===== config.mk =====
export PLATFORM = asap7
export DESIGN_NAME = imem_loader_flat
export DESIGN_NICKNAME = d
export VERILOG_FILES = /design/src/rtl/imem_loader_pkg.sv /design/src/rtl/imem_loader_if.sv /design/src/rtl/imem_loader_byte_packer.sv /design/src/rtl/imem_loader.sv /design/src/flat_wrapper.sv
export SDC_FILE = /design/constraint.sdc
export NUM_CORES = 1
export LEC_CHECK = 0
export BUFFER_PORTS_ARGS = -buffer_cell BUFx2_ASAP7_75t_R
export CAP_MARGIN = 30
export CORE_MARGIN = 2
export CORE_UTILIZATION = 45
export CORNER = TC
export DETAILED_ROUTE_END_ITERATION = 8
export GPL_TIMING_DRIVEN = 0
export PLACE_DENSITY = 0.74
export SLEW_MARGIN = 10
export SYNTH_ARGS = -nofsm -noshare
export SYNTH_HDL_FRONTEND = slang
export SYNTH_SLANG_ARGS = --single-unit

===== constraint.sdc =====
# times in ps, capacitances in fF
create_clock -name Clk -period 481 [get_ports Clk]
set_input_delay 48.1 -clock Clk [delete_from_list [all_inputs] [get_ports Clk]]
set_output_delay 48.1 -clock Clk [all_outputs]
set_load 1 [all_outputs]

===== src/rtl/imem_loader_pkg.sv =====
// Shared types and widths for the instruction-memory loader.
// States follow the frame layout: length bytes, data bytes, checksum, then a terminal state.
package imem_loader_pkg;

   localparam int unsigned BYTE_W = 8;
   localparam int unsigned WORD_W = 32;
   localparam int unsigned ADDR_W = 32;
   localparam int unsigned CNT_W  = 16;
   localparam int unsigned LANE_W = 2;

   typedef enum logic [2:0] {
      LD_LEN_HI,
      LD_LEN_LO,
      LD_DATA,
      LD_CHECK,
      LD_DONE,
      LD_ERR
   } ldState_e;

   // True while the loader still consumes frame bytes.
   function automatic logic isReceiving(input ldState_e s);
      return (s != LD_DONE) && (s != LD_ERR);
   endfunction

endpackage


===== src/rtl/imem_loader_if.sv =====
// Byte-stream input and instruction-memory write port of the loader.
// The slave modport is the loader; the master side feeds bytes and observes imem writes.
interface imem_loader_if;
   import imem_loader_pkg::*;

   logic [BYTE_W-1:0] ByteIn;
   logic              ByteValid;
   logic              ByteReady;
   logic              ImemWrEn;
   logic [ADDR_W-1:0] ImemAddr;
   logic [WORD_W-1:0] ImemWrData;

   modport master (
      output ByteIn, ByteValid,
      input  ByteReady, ImemWrEn, ImemAddr, ImemWrData
   );

   modport slave (
      input  ByteIn, ByteValid,
      output ByteReady, ImemWrEn, ImemAddr, ImemWrData
   );

endinterface


===== src/rtl/imem_loader_byte_packer.sv =====
// Packs four accepted bytes MSB-first into a 32-bit word and pulses wordValid
// the cycle after the fourth byte. A clear discards any partial word.
module imem_loader_byte_packer
   import imem_loader_pkg::*;
(
   input  logic              Clk,
   input  logic              Reset,
   input  logic              clear,
   input  logic              byteEn,
   input  logic [BYTE_W-1:0] byteIn,
   output logic              laneLast_c,
   output logic [WORD_W-1:0] word,
   output logic              wordValid
);

   logic [LANE_W-1:0]        lane;
   logic [WORD_W-BYTE_W-1:0] shiftReg;

   assign laneLast_c = (lane == LANE_W'(3));

   always_ff @(posedge Clk or negedge Reset) begin
      if (!Reset) begin
         lane      <= '0;
         shiftReg  <= '0;
         word      <= '0;
         wordValid <= 1'b0;
      end else if (clear) begin
         lane      <= '0;
         shiftReg  <= '0;
         wordValid <= 1'b0;
      end else begin
         wordValid <= byteEn & laneLast_c;
         if (byteEn) begin
            lane     <= lane + LANE_W'(1);
            shiftReg <= {shiftReg[WORD_W-2*BYTE_W-1:0], byteIn};
            if (laneLast_c) word <= {shiftReg, byteIn};
         end
      end
   end

endmodule


===== src/rtl/imem_loader.sv =====
// Receives a length-prefixed, XOR-checksummed byte image, writes it to instruction
// memory from BASE_ADDR up, and releases the core only once the checksum matches.
module imem_loader
   import imem_loader_pkg::*;
#(
   parameter int unsigned       IMEM_WORDS = 128,
   parameter logic [ADDR_W-1:0] BASE_ADDR  = '0
) (
   input  logic          Clk,
   input  logic          Reset,
   input  logic          Reload,
   imem_loader_if.slave  bus,
   output logic          CpuHold,
   output logic          Done,
   output logic          Error
);

   ldState_e          state, stateNext;
   logic              byteReadyNext, cpuHoldNext, doneNext, errorNext;
   logic [BYTE_W-1:0] lenHi, xorAcc;
   logic [CNT_W-1:0]  wordCount, wordIdx, lenWord;
   logic              accept, dataByte, reloadOk, lastWord, laneLast;

   assign accept   = bus.ByteValid & bus.ByteReady;
   assign dataByte = accept && (state == LD_DATA);
   assign reloadOk = Reload && !isReceiving(state);
   assign lenWord  = {lenHi, bus.ByteIn};
   assign lastWord = ((wordIdx + CNT_W'(1)) == wordCount);

   imem_loader_byte_packer u_packer (
      .Clk        (Clk),
      .Reset      (Reset),
      .clear      (reloadOk),
      .byteEn     (dataByte),
      .byteIn     (bus.ByteIn),
      .laneLast_c (laneLast),
      .word       (bus.ImemWrData),
      .wordValid  (bus.ImemWrEn)
   );

   // State register; Moore outputs are registered alongside it from the next state.
   always_ff @(posedge Clk or negedge Reset) begin
      if (!Reset) begin
         state         <= LD_LEN_HI;
         bus.ByteReady <= 1'b1;
         CpuHold       <= 1'b1;
         Done          <= 1'b0;
         Error         <= 1'b0;
      end else begin
         state         <= stateNext;
         bus.ByteReady <= byteReadyNext;
         CpuHold       <= cpuHoldNext;
         Done          <= doneNext;
         Error         <= errorNext;
      end
   end

   always_comb begin
      stateNext = state;
      case (state)
         LD_LEN_HI: if (accept) stateNext = LD_LEN_LO;
         LD_LEN_LO: begin
            if (accept) begin
               if (lenWord == '0)                     stateNext = LD_CHECK;
               else if (32'(lenWord) > IMEM_WORDS)    stateNext = LD_ERR;
               else                                   stateNext = LD_DATA;
            end
         end
         LD_DATA:   if (accept && laneLast && lastWord) stateNext = LD_CHECK;
         LD_CHECK:  if (accept) stateNext = (bus.ByteIn == xorAcc) ? LD_DONE : LD_ERR;
         LD_DONE,
         LD_ERR:    if (Reload) stateNext = LD_LEN_HI;
         default:   stateNext = LD_LEN_HI;
      endcase
   end

   always_comb begin
      byteReadyNext = 1'b1;
      cpuHoldNext   = 1'b1;
      doneNext      = 1'b0;
      errorNext     = 1'b0;
      case (stateNext)
         LD_DONE: begin
            byteReadyNext = 1'b0;
            cpuHoldNext   = 1'b0;
            doneNext      = 1'b1;
         end
         LD_ERR: begin
            byteReadyNext = 1'b0;
            errorNext     = 1'b1;
         end
         default: ;
      endcase
   end

   // Length capture, word index, checksum accumulator and write address.
   always_ff @(posedge Clk or negedge Reset) begin
      if (!Reset) begin
         lenHi        <= '0;
         wordCount    <= '0;
         wordIdx      <= '0;
         xorAcc       <= '0;
         bus.ImemAddr <= BASE_ADDR;
      end else if (reloadOk) begin
         wordIdx <= '0;
         xorAcc  <= '0;
      end else begin
         if (accept && (state == LD_LEN_HI)) lenHi     <= bus.ByteIn;
         if (accept && (state == LD_LEN_LO)) wordCount <= lenWord;
         if (dataByte) begin
            xorAcc <= xorAcc ^ bus.ByteIn;
            if (laneLast) begin
               bus.ImemAddr <= BASE_ADDR + ADDR_W'({wordIdx, 2'b00});
               wordIdx      <= wordIdx + CNT_W'(1);
            end
         end
      end
   end

endmodule


===== src/flat_wrapper.sv =====
// flat-port wrapper written by rule: the top's interface ports become plain ports
module imem_loader_flat import imem_loader_pkg::*;
#(
   parameter int unsigned       IMEM_WORDS = 128,
   parameter logic [ADDR_W-1:0] BASE_ADDR  = '0
)
  (Clk, Reset, Reload, CpuHold, Done, Error, bus_ByteIn, bus_ByteValid, bus_ByteReady, bus_ImemWrEn, bus_ImemAddr, bus_ImemWrData);
  imem_loader_if bus_i ();
  input  logic Clk;
  input  logic Reset;
  input  logic Reload;
  output logic CpuHold;
  output logic Done;
  output logic Error;
  input wire logic [$bits(bus_i.ByteIn)-1:0] bus_ByteIn;
  input wire logic [$bits(bus_i.ByteValid)-1:0] bus_ByteValid;
  output wire logic [$bits(bus_i.ByteReady)-1:0] bus_ByteReady;
  output wire logic [$bits(bus_i.ImemWrEn)-1:0] bus_ImemWrEn;
  output wire logic [$bits(bus_i.ImemAddr)-1:0] bus_ImemAddr;
  output wire logic [$bits(bus_i.ImemWrData)-1:0] bus_ImemWrData;
  assign bus_i.ByteIn = bus_ByteIn;
  assign bus_i.ByteValid = bus_ByteValid;
  assign bus_ByteReady = bus_i.ByteReady;
  assign bus_ImemWrEn = bus_i.ImemWrEn;
  assign bus_ImemAddr = bus_i.ImemAddr;
  assign bus_ImemWrData = bus_i.ImemWrData;
  imem_loader #(.IMEM_WORDS(IMEM_WORDS), .BASE_ADDR(BASE_ADDR)) u_core (.Clk(Clk), .Reset(Reset), .Reload(Reload), .bus(bus_i), .CpuHold(CpuHold), .Done(Done), .Error(Error));
endmodule

* After elaboration in Yosys (flattened, before gate mapping)
Cells that the tools add are included.
** Word-level totals
- Bits in registers :: 130
- Output and inout bits :: 69
- Logic and storage cells :: 74
** Cells by class
- Add/subtract/negate cells :: 2
- $lt $le $gt $ge :: 1
- Equal/unequal tests :: 12
- Mux-type cells :: 23
- Bitwise logic cells :: 4
- Reduce and logical (&&, ||, !) cells :: 18
** Operator list (count)
- 2-to-1 mux 16 bit :: 3
- 2-to-1 mux 24 bit :: 2
- 2-to-1 mux 3 bit :: 7
- adder 16 x 1 -> 16 bit, second input constant :: 1
- equality test 16 bit :: 1
- > comparator 16 x 8 -> 1 bit, second input constant :: 1
- logical NOT 16 bit :: 1
- 2-to-1 mux 8 bit :: 2
- case mux 3 bit (5 select lines) :: 1
- equality test 3 bit, second input constant :: 4
- equality test 8 bit :: 1
- bitwise XOR 8 bit :: 1
- logical AND 1 bit :: 7
- equality test 3 x 2 -> 1 bit, second input constant :: 2
- 2-to-1 mux 1 bit :: 6
- != test 3 bit, second input constant :: 2
- AND reduction 2 bit :: 3
- 2-to-1 mux 2 bit :: 2
- nonzero test 2 bit :: 2
- OR reduction 2 bit :: 2
- equality test 3 x 1 -> 1 bit, second input constant :: 1
- logical NOT 3 bit :: 1
- AND reduction 3 bit :: 1
- adder 2 x 1 -> 2 bit, second input constant :: 1
- 4 further kinds :: 5

* Depth between registers and ports, before layout
Gate-level depths: netlist (run 1).
- Depth after elaboration :: 8
- Mapped depth :: 11
- Mapped depth without buffers :: 7

* Modules after synthesis
Synthesis (run 1) repeated with hierarchy kept, for this count alone.
** Second synthesis, totals
- Cells, all modules :: 666
- Area total of the unflattened synthesis :: 98.240 um2
** Modules (own cells, without submodules)
- imem_loader :: instances 1, cells each 423, area each 59.924 um2
- imem_loader_byte_packer :: instances 1, cells each 243, area each 38.316 um2

* Worst setup path after synthesis (run 1)
No wires, ideal clock.
- Path type :: register to register
- From :: reg u_core.wordIdx[4]
- To :: reg u_core.state[0]
- Data arrival time :: 311.3 ps
- Required time :: 461.6 ps
- Setup slack :: 150.3 ps
- Stages on the path, launching flop included :: 7
- Path buffers :: 0
- Period minus slack after synthesis :: 330.7 ps
- Path through :: DFFASRHQNx1 > OR5x1 > OR5x1 > XNOR2x2 > OA21x2 > AND5x1 > AO31x2
** On the way
- Word-level cells in the longest chain between the ends :: 5
** Ends and longest elaborated chain
- start, declared :: line imem_loader.sv:21 : logic [CNT_W-1:0] wordCount, wordIdx, lenWord;
- start signal, assigned :: line imem_loader.sv:114 : wordIdx <= wordIdx + CNT_W'(1);
- adder 16 x 1 -> 16 bit :: line imem_loader.sv:28 : assign lastWord = ((wordIdx + CNT_W'(1)) == wordCount);
- equality test 16 bit :: line imem_loader.sv:28
- logical AND 1 bit :: line imem_loader.sv:69 : LD_DATA: if (accept && laneLast && lastWord) stateNext = LD_CHECK;
- 2-to-1 mux 3 bit :: line imem_loader.sv:69
- case mux 3 bit (5 select lines) :: line imem_loader.sv:60 : case (state)
- named net u_core.stateNext[0] :: line imem_loader.sv:18 : ldState_e state, stateNext;
- end signal, assigned :: line imem_loader.sv:50 : state <= stateNext;
- end, declared :: line imem_loader.sv:18
The timed path passes the listed nets, and every way through them passes these cells.
A chain may end at the register's enable or synchronous reset.

* Worst setup path after layout (run 1)
- From :: reg u_core.state[2]
- To :: reg u_core.bus.ImemAddr[5] (netlist name)
** On the way
- Word-level cells in the longest chain between the ends :: 6
- Elaborated cells on any way between the ends :: 9
- Classes of those cells :: eq/ne: 3; bitwise: 1; reduce/logical: 5
** Ends and longest elaborated chain
- != test 3 bit :: line imem_loader_pkg.sv:22 : return (s != LD_DONE) && (s != LD_ERR);
- logical AND 1 bit :: line imem_loader_pkg.sv:22
- logical NOT 1 bit :: line imem_loader.sv:26 : assign reloadOk = Reload && !isReceiving(state);
- logical AND 1 bit :: line imem_loader.sv:26
- inverter 1 bit (no source line)
- AND reduction 3 bit (no source line) *
Every way passes the cells marked *; elsewhere a longest branch is shown, timed or not.

==> metrics.txt, run 1 <==
CP max-delay cell DFFASRHQNx1; Sw Pwr 479 uW; Top-Level Pins 81; DP Wirelength 1.43 mm; peak fanout along the critical path 10; M3 Wirelength 936 um; r2r endpoint u_core.bus.ImemAddr[5]; TritonCTS buffer count 17; vias in the first global route 5847; top cell type's share of synthesized area 51.6%; post-synthesis sequential area ratio 51.6%; Worst R2R Setup Slack 114 ps; setup TNS 0 ps; routed via count 6435; die height 18.6 um; power density cells 12300 mW/mm2; critical path class reg2reg; largest net degree at the start of global routing 53; Setup violations, final 0; port buffer count 56; GRT Total Usage 6.84%; Final ANT Viol Nets 0; Comb power frac 36.4%; worst vdd ir 3.29 mV; Worst setup SP type flop; # clock sinks 130; Critical Path Max Stage Delay 83 ps; fmax 2720 MHz; Hold WC Path Type in2reg; run status complete, no violations; wire per inst 1.94 um; CP required 545 ps; CP endpoint u_core.bus.ImemAddr[5]; Async SR Flop Fraction 100%; min Tclk post-route 367 ps; most instantiated cells after synthesis DFFASRHQNx1 (130), INVx1 (91), OA21x2 (57), BUFx2 (52), NAND2x1 (49); #FFs+latches synth 130; TritonCTS clock tree built; Synth area leader DFFASRHQNx1; worst r2r path cells 9; Worst slew margin 57.1%; DIE AREA 345 um2; RR Startpoint u_core.state[2]; crit share post-route 76.3%; clock-pin slew on the worst setup and hold paths 16 ps; most frequent cell after synthesis DFFASRHQNx1; Max Transition Viols Final 0; DRT Wirelength 1.93 mm; Die Wd 18.6 um; worst slew pin tran 137 ps; later-pin clock latency in the skew report 85 ps; share of layout cells above drive strength 1 31.8%; number of H-tree levels 4; YS warnings 1; CP Capture Type flop; CP delay by family, top buffers and inverters; nets@finish 887; max-cap viol count 0; WP buf/inv 5; Int Power 946 uW; CTS Buffer Depth 2; vias per cell 6.47; M4 WL post-DR 203 um; DRC Markers 0; synthesized area per cell 0.148 um2; clock power share 23.0%; critical path depth 9; area grow syn2layout 21.3%; Net Sw Frac 33.6%; Clock Skew 6.51 ps; Primary FF master, synth DFFASRHQNx1; row count 53; post-CTS setup repair buffer count 0; diode count 0; ranking of synthesized cells by area DFFASRHQNx1 (52%), OA21x2 (6.1%), NAND2x1 (4.5%); Seq pwr share 40.6%; final cell count without fillers 994; global route total overflow 0; Syn Inst Count 645; Routed M2 length 717 um; Leak 0.0833 uW; routability cong. 0.550; Worst Setup SP u_core.state[2]; drt pass-1 iters 4; first-pass GRT wire length 3.04 mm; Synth cell types 33; placed insts 953; initial core utilization 46.1%; Core Area 207 um2; Hold Violations, Final 0; RSZ-0062 raised after global routing no; Crit path top cell by count BUFx6f; Critical Path AT 431 ps; CTS root buf BUFx4; Synth Cell Area 95.6 um2; Iter 0 DRT Violations 151; Cell Chain, Critical Path NAND2x2, OR4x1, BUFx6f, OR3x1, BUFx6f, INVx4, BUFx2, BUFx3, OA21x2
-- cell families after synthesis --
logic type / share of synthesized area [%]
buffers and inverters: 9.29
other: 0.0915
DFF: 51.6
AOI/OAI and AO/OA: 18.7
and+or+nand+nor: 15.9
xor gates and xnor gates: 4.38
-- power by group through the flow --
stage / clock, uW / combinational, uW / sequential (uW)
after floorplan: 0 / 408 / 569
after global placement: 0 / 511 / 585
after detailed placement: 0 / 520 / 586
after CTS: 330 / 523 / 579
after global routing: 341 / 549 / 587
final: 327 / 519 / 579
-- registers in the layout, summed over array words and instances (netlist names) --
signal                     cells
u_core.u_packer.word          32
u_core.wordCount              16
u_core.bus.ByteReady           1
u_core.u_packer.wordValid      1
u_core.u_packer.lane           2
u_core.bus.ImemAddr           16
u_core.wordIdx                16
u_core.u_packer.shiftReg      24
u_core.xorAcc                  8
u_core.state                   3
u_core.Done                    1
u_core.lenHi                   8
u_core.Error                   1
u_core.CpuHold                 1
-- metrics by stage --
step	power [uW]	util, %	cell area, um2	worst slack (ps)	hold slack [ps]
CTS	1430	55.8	116	118	0.349
detailed placement	1110	53.1	110	123	58.2
floorplan	978	-	102	150	21.4
finish	1430	56.0	116	114	4.79
global placement	1100	52.7	109	105	57.7
global route	1480	56.0	116	106	0.561
-- area by class of cell --
cell class	count	area [um2]
Inverter	92	4.07
Fill cell	1135	91.2
Clock buffer	20	3.92
Sequential cell	130	49.3
Tap cell	106	3.09
Tie cell	146	6.39
Clock inverter	12	1.40
Multi-Input combinational cell	360	37.3
Timing Repair Buffer	67	5.64
Buffer	61	4.81
-- placed cells by master, fill, tap and decap left out, types with 17 or more instances in the layout --
cell type and n:
BUFx10 17, OA21x2 57, OAI21x1 32, BUFx2 116, OR3x1 30, AND2x2 30, AO21x1 41, NAND2x1 49
XNOR2x2 24, INVx1 91, TIEHIx1 130, DFFASRHQNx1 130
-- repair_timing --
item	4_1_cts	5_1_grt
resized for setup	0	0
hold endpoints to repair	35	8
hold buffers	5	4
-- worst register-to-register path: stages (launching register included) --
cell and delay [ps]:
DFFASRHQNx1 83, NAND2x2 19, OR4x1 42, BUFx6f 25, OR3x1 35, BUFx6f 22
INVx4 16, BUFx2 41, BUFx3 36, OA21x2 28
-- per-layer routing --
metal / share of wire (%) / GRT usage (%)
M5: 3.5 / 2.13
M6: 0 / 0
M3: 49 / 13.5
M2: 37 / 15.5
M4: 11 / 2.42
M7: 0 / 0
-- worst min-delay path by stage --
stage                                        from                     endpoint  slack [ps]  depth (start not counted)
after global placement    u_core.bus.ImemAddr[13]      u_core.bus.ImemAddr[13]          58                          1
final                               bus_ByteIn[7]          u_core.wordCount[7]           5                          2
after detailed placement  u_core.bus.ImemAddr[16]      u_core.bus.ImemAddr[16]          58                          1
after floorplan                             Reset               u_core.CpuHold          21                          0
after global routing                bus_ByteIn[7]          u_core.wordCount[7]         0.6                          2
after CTS                           bus_ByteIn[2]  u_core.u_packer.shiftReg[2]         0.3                          2
Note: power is estimated with default switching activity, not from simulation.
==> run 2: changes to the inputs <==
clock period = 350 ps   (was 481 ps; I/O delays follow)
==> metrics.txt, run 2 (synthesis gave the netlist of run 1 again) <==
Critical Path AT 407 ps; WP buf/inv 0; Setup violations, final 0; nets@finish 906; Tot Pwr 1970 uW; routability cong. 0.550; final core utilization 56.9%; CTS Buffer Depth 2; TritonCTS clock tree built; Clock Skew 6.33 ps; RR Startpoint u_core.wordIdx[0]; diode count 0; M3 Wirelength 955 um; Worst setup SP type flop; wire per inst 1.93 um; worst vdd ir 4.55 mV; number of H-tree levels 4; Worst Setup SP u_core.wordIdx[0]; max-cap viol count 0; GRT busiest layer M2; peak fanout along the critical path 6; min-delay src bus_ByteIn[3]; Top-Level Pins 81; Cell Chain, Critical Path OR5x1, OR5x1, XNOR2x2, OA21x2, AND5x1, AO31x2; CP delay by family, top simple AND/OR/NAND/NOR gates; M2 Use GR 15.6%; clock-pin slew on the worst setup and hold paths 16 ps; die height 18.6 um; most frequent cells in the layout DFFASRHQNx1 (130), TIEHIx1 (130), BUFx2 (115); Routed M2 length 714 um; vias per cell 6.51; Top Registers u_core.u_packer.word x32, u_core.u_packer.shiftReg x24; Largest Register u_core.u_packer.word; row count 53; Iter 0 DRT Violations 130; Sw Pwr 663 uW; DIE AREA 345 um2; Core Area 207 um2; Final ANT Viol Nets 0; TritonCTS buffer count 17; area grow syn2layout 23.3%; CP max-delay cell DFFASRHQNx1; Die Wd 18.6 um; Comb power frac 37.0%; later-pin clock latency in the skew report 85 ps; routed via count 6590; M4 Resource Use GR 2.45%; DRT Wirelength 1.96 mm; global route total overflow 0; crit share post-route 98.1%; max reg flops 32; DRC Markers 0; M3 Usage GRT 13.7%; clock power share 22.8%; CTS root buf BUFx4; Hold WC Path Type in2reg; RSZ-0062 raised after global routing no; # clock sinks 130; Seq pwr share 40.2%; Hold Violations, Final 0; vias in the first global route 5947; CP Capture Type flop; CP required 414 ps; Int Power 1310 uW; drt pass-1 iters 4; worst slew pin tran 138 ps; Crit path top cell by count OR5x1; Net Sw Frac 33.6%; share of layout cells above drive strength 1 33.2%; min Tclk post-route 343 ps; largest net degree at the start of global routing 53; DP Wirelength 1.43 mm; GRT Total Usage 6.92%; Leak 0.0873 uW; port buffer count 56; Fillers 1120; power density cells 16800 mW/mm2; Max Transition Viols Final 0; run status complete, no violations; fmax 2910 MHz; critical path class reg2reg; M4 WL post-DR 215 um; initial core utilization 46.1%; Critical Path Max Stage Delay 77 ps; first-pass GRT wire length 3.07 mm; Worst slew margin 57.0%
run 2: area by class of cell:
| class | count | area [um2] | share of cell area [%] |
|---|---|---|---|
| flip-flops and latches | 130 | 49.3 | 41.8 |
| multi-input cells | 360 | 37.3 | 31.7 |
| repair buffers | 86 | 7.26 | 6.16 |
| tie cells | 146 | 6.39 | 5.42 |
| plain buffers | 61 | 5.07 | 4.31 |
| inverters | 92 | 4.08 | 3.46 |
| clock buffers | 20 | 3.92 | 3.33 |
| well taps | 106 | 3.09 | 2.62 |
| clock inverters | 12 | 1.40 | 1.19 |
run 2: timing repair:
action | 4_1_cts | 5_1_grt
gates resized for setup | 5 | 6
hold buffers | 11 | 1
endpoints found under the setup margin | 37 | 36
endpoints found under the hold margin | 63 | 1
pin swaps | 4 | 1
setup buffers | 8 | 8
run 2: metrics by stage:
stage               setup slack, ps  hold slack, ps  cell area (um2)  cells  setup TNS, ps
floorplan                      19.3            8.33              102    789              0
global placement              -12.9            57.7              109    951           -190
detailed placement            -7.60            52.9              110    953           -170
CTS                            1.86            1.03              117   1004              0
global route                  0.649            1.05              118   1013              0
finish                         6.60            4.69              118   1013              0
run 2: worst paths after layout:
path / end / slack (ps) / cells past startpoint
max: u_core.state[0] / 7 / 6
min: u_core.u_packer.shiftReg[3] / 5 / 3
max reg2reg: u_core.state[0] / 7 / 6
min reg2reg: u_core.bus.ImemAddr[13] / 57 / 1
max in group asynchronous: u_core.CpuHold / 232 / 6
min in group asynchronous: u_core.u_packer.word[26] / 19 / 5
run 2: worst reg2reg max path, delay by kind of cell (launching register included):
family                    cells  stage delay (ps)
DFF                           1               77
xor gates and xnor gates      1               32
and+or+nand+nor               3              169
AOI/OAI and AO/OA             2               45
run 2: metal layers:
| metal | up-vias | part of all wire (%) |
|---|---|---|
| M3 | 437 | 49 |
| M1 | 2433 | - |
| M5 | 0 | 3.7 |
| M7 | - | 0 |
| M4 | 72 | 11 |
| M6 | 0 | 0 |
| M2 | 3648 | 36 |
run 2: power groups by stage:
stage / Clock [uW] / Combinational [uW] / Sequential [uW]
CTS: 453 / 728 / 794
global route: 468 / 772 / 804
global placement: 0 / 703 / 804
detailed placement: 0 / 715 / 805
finish: 450 / 731 / 793
floorplan: 0 / 561 / 783
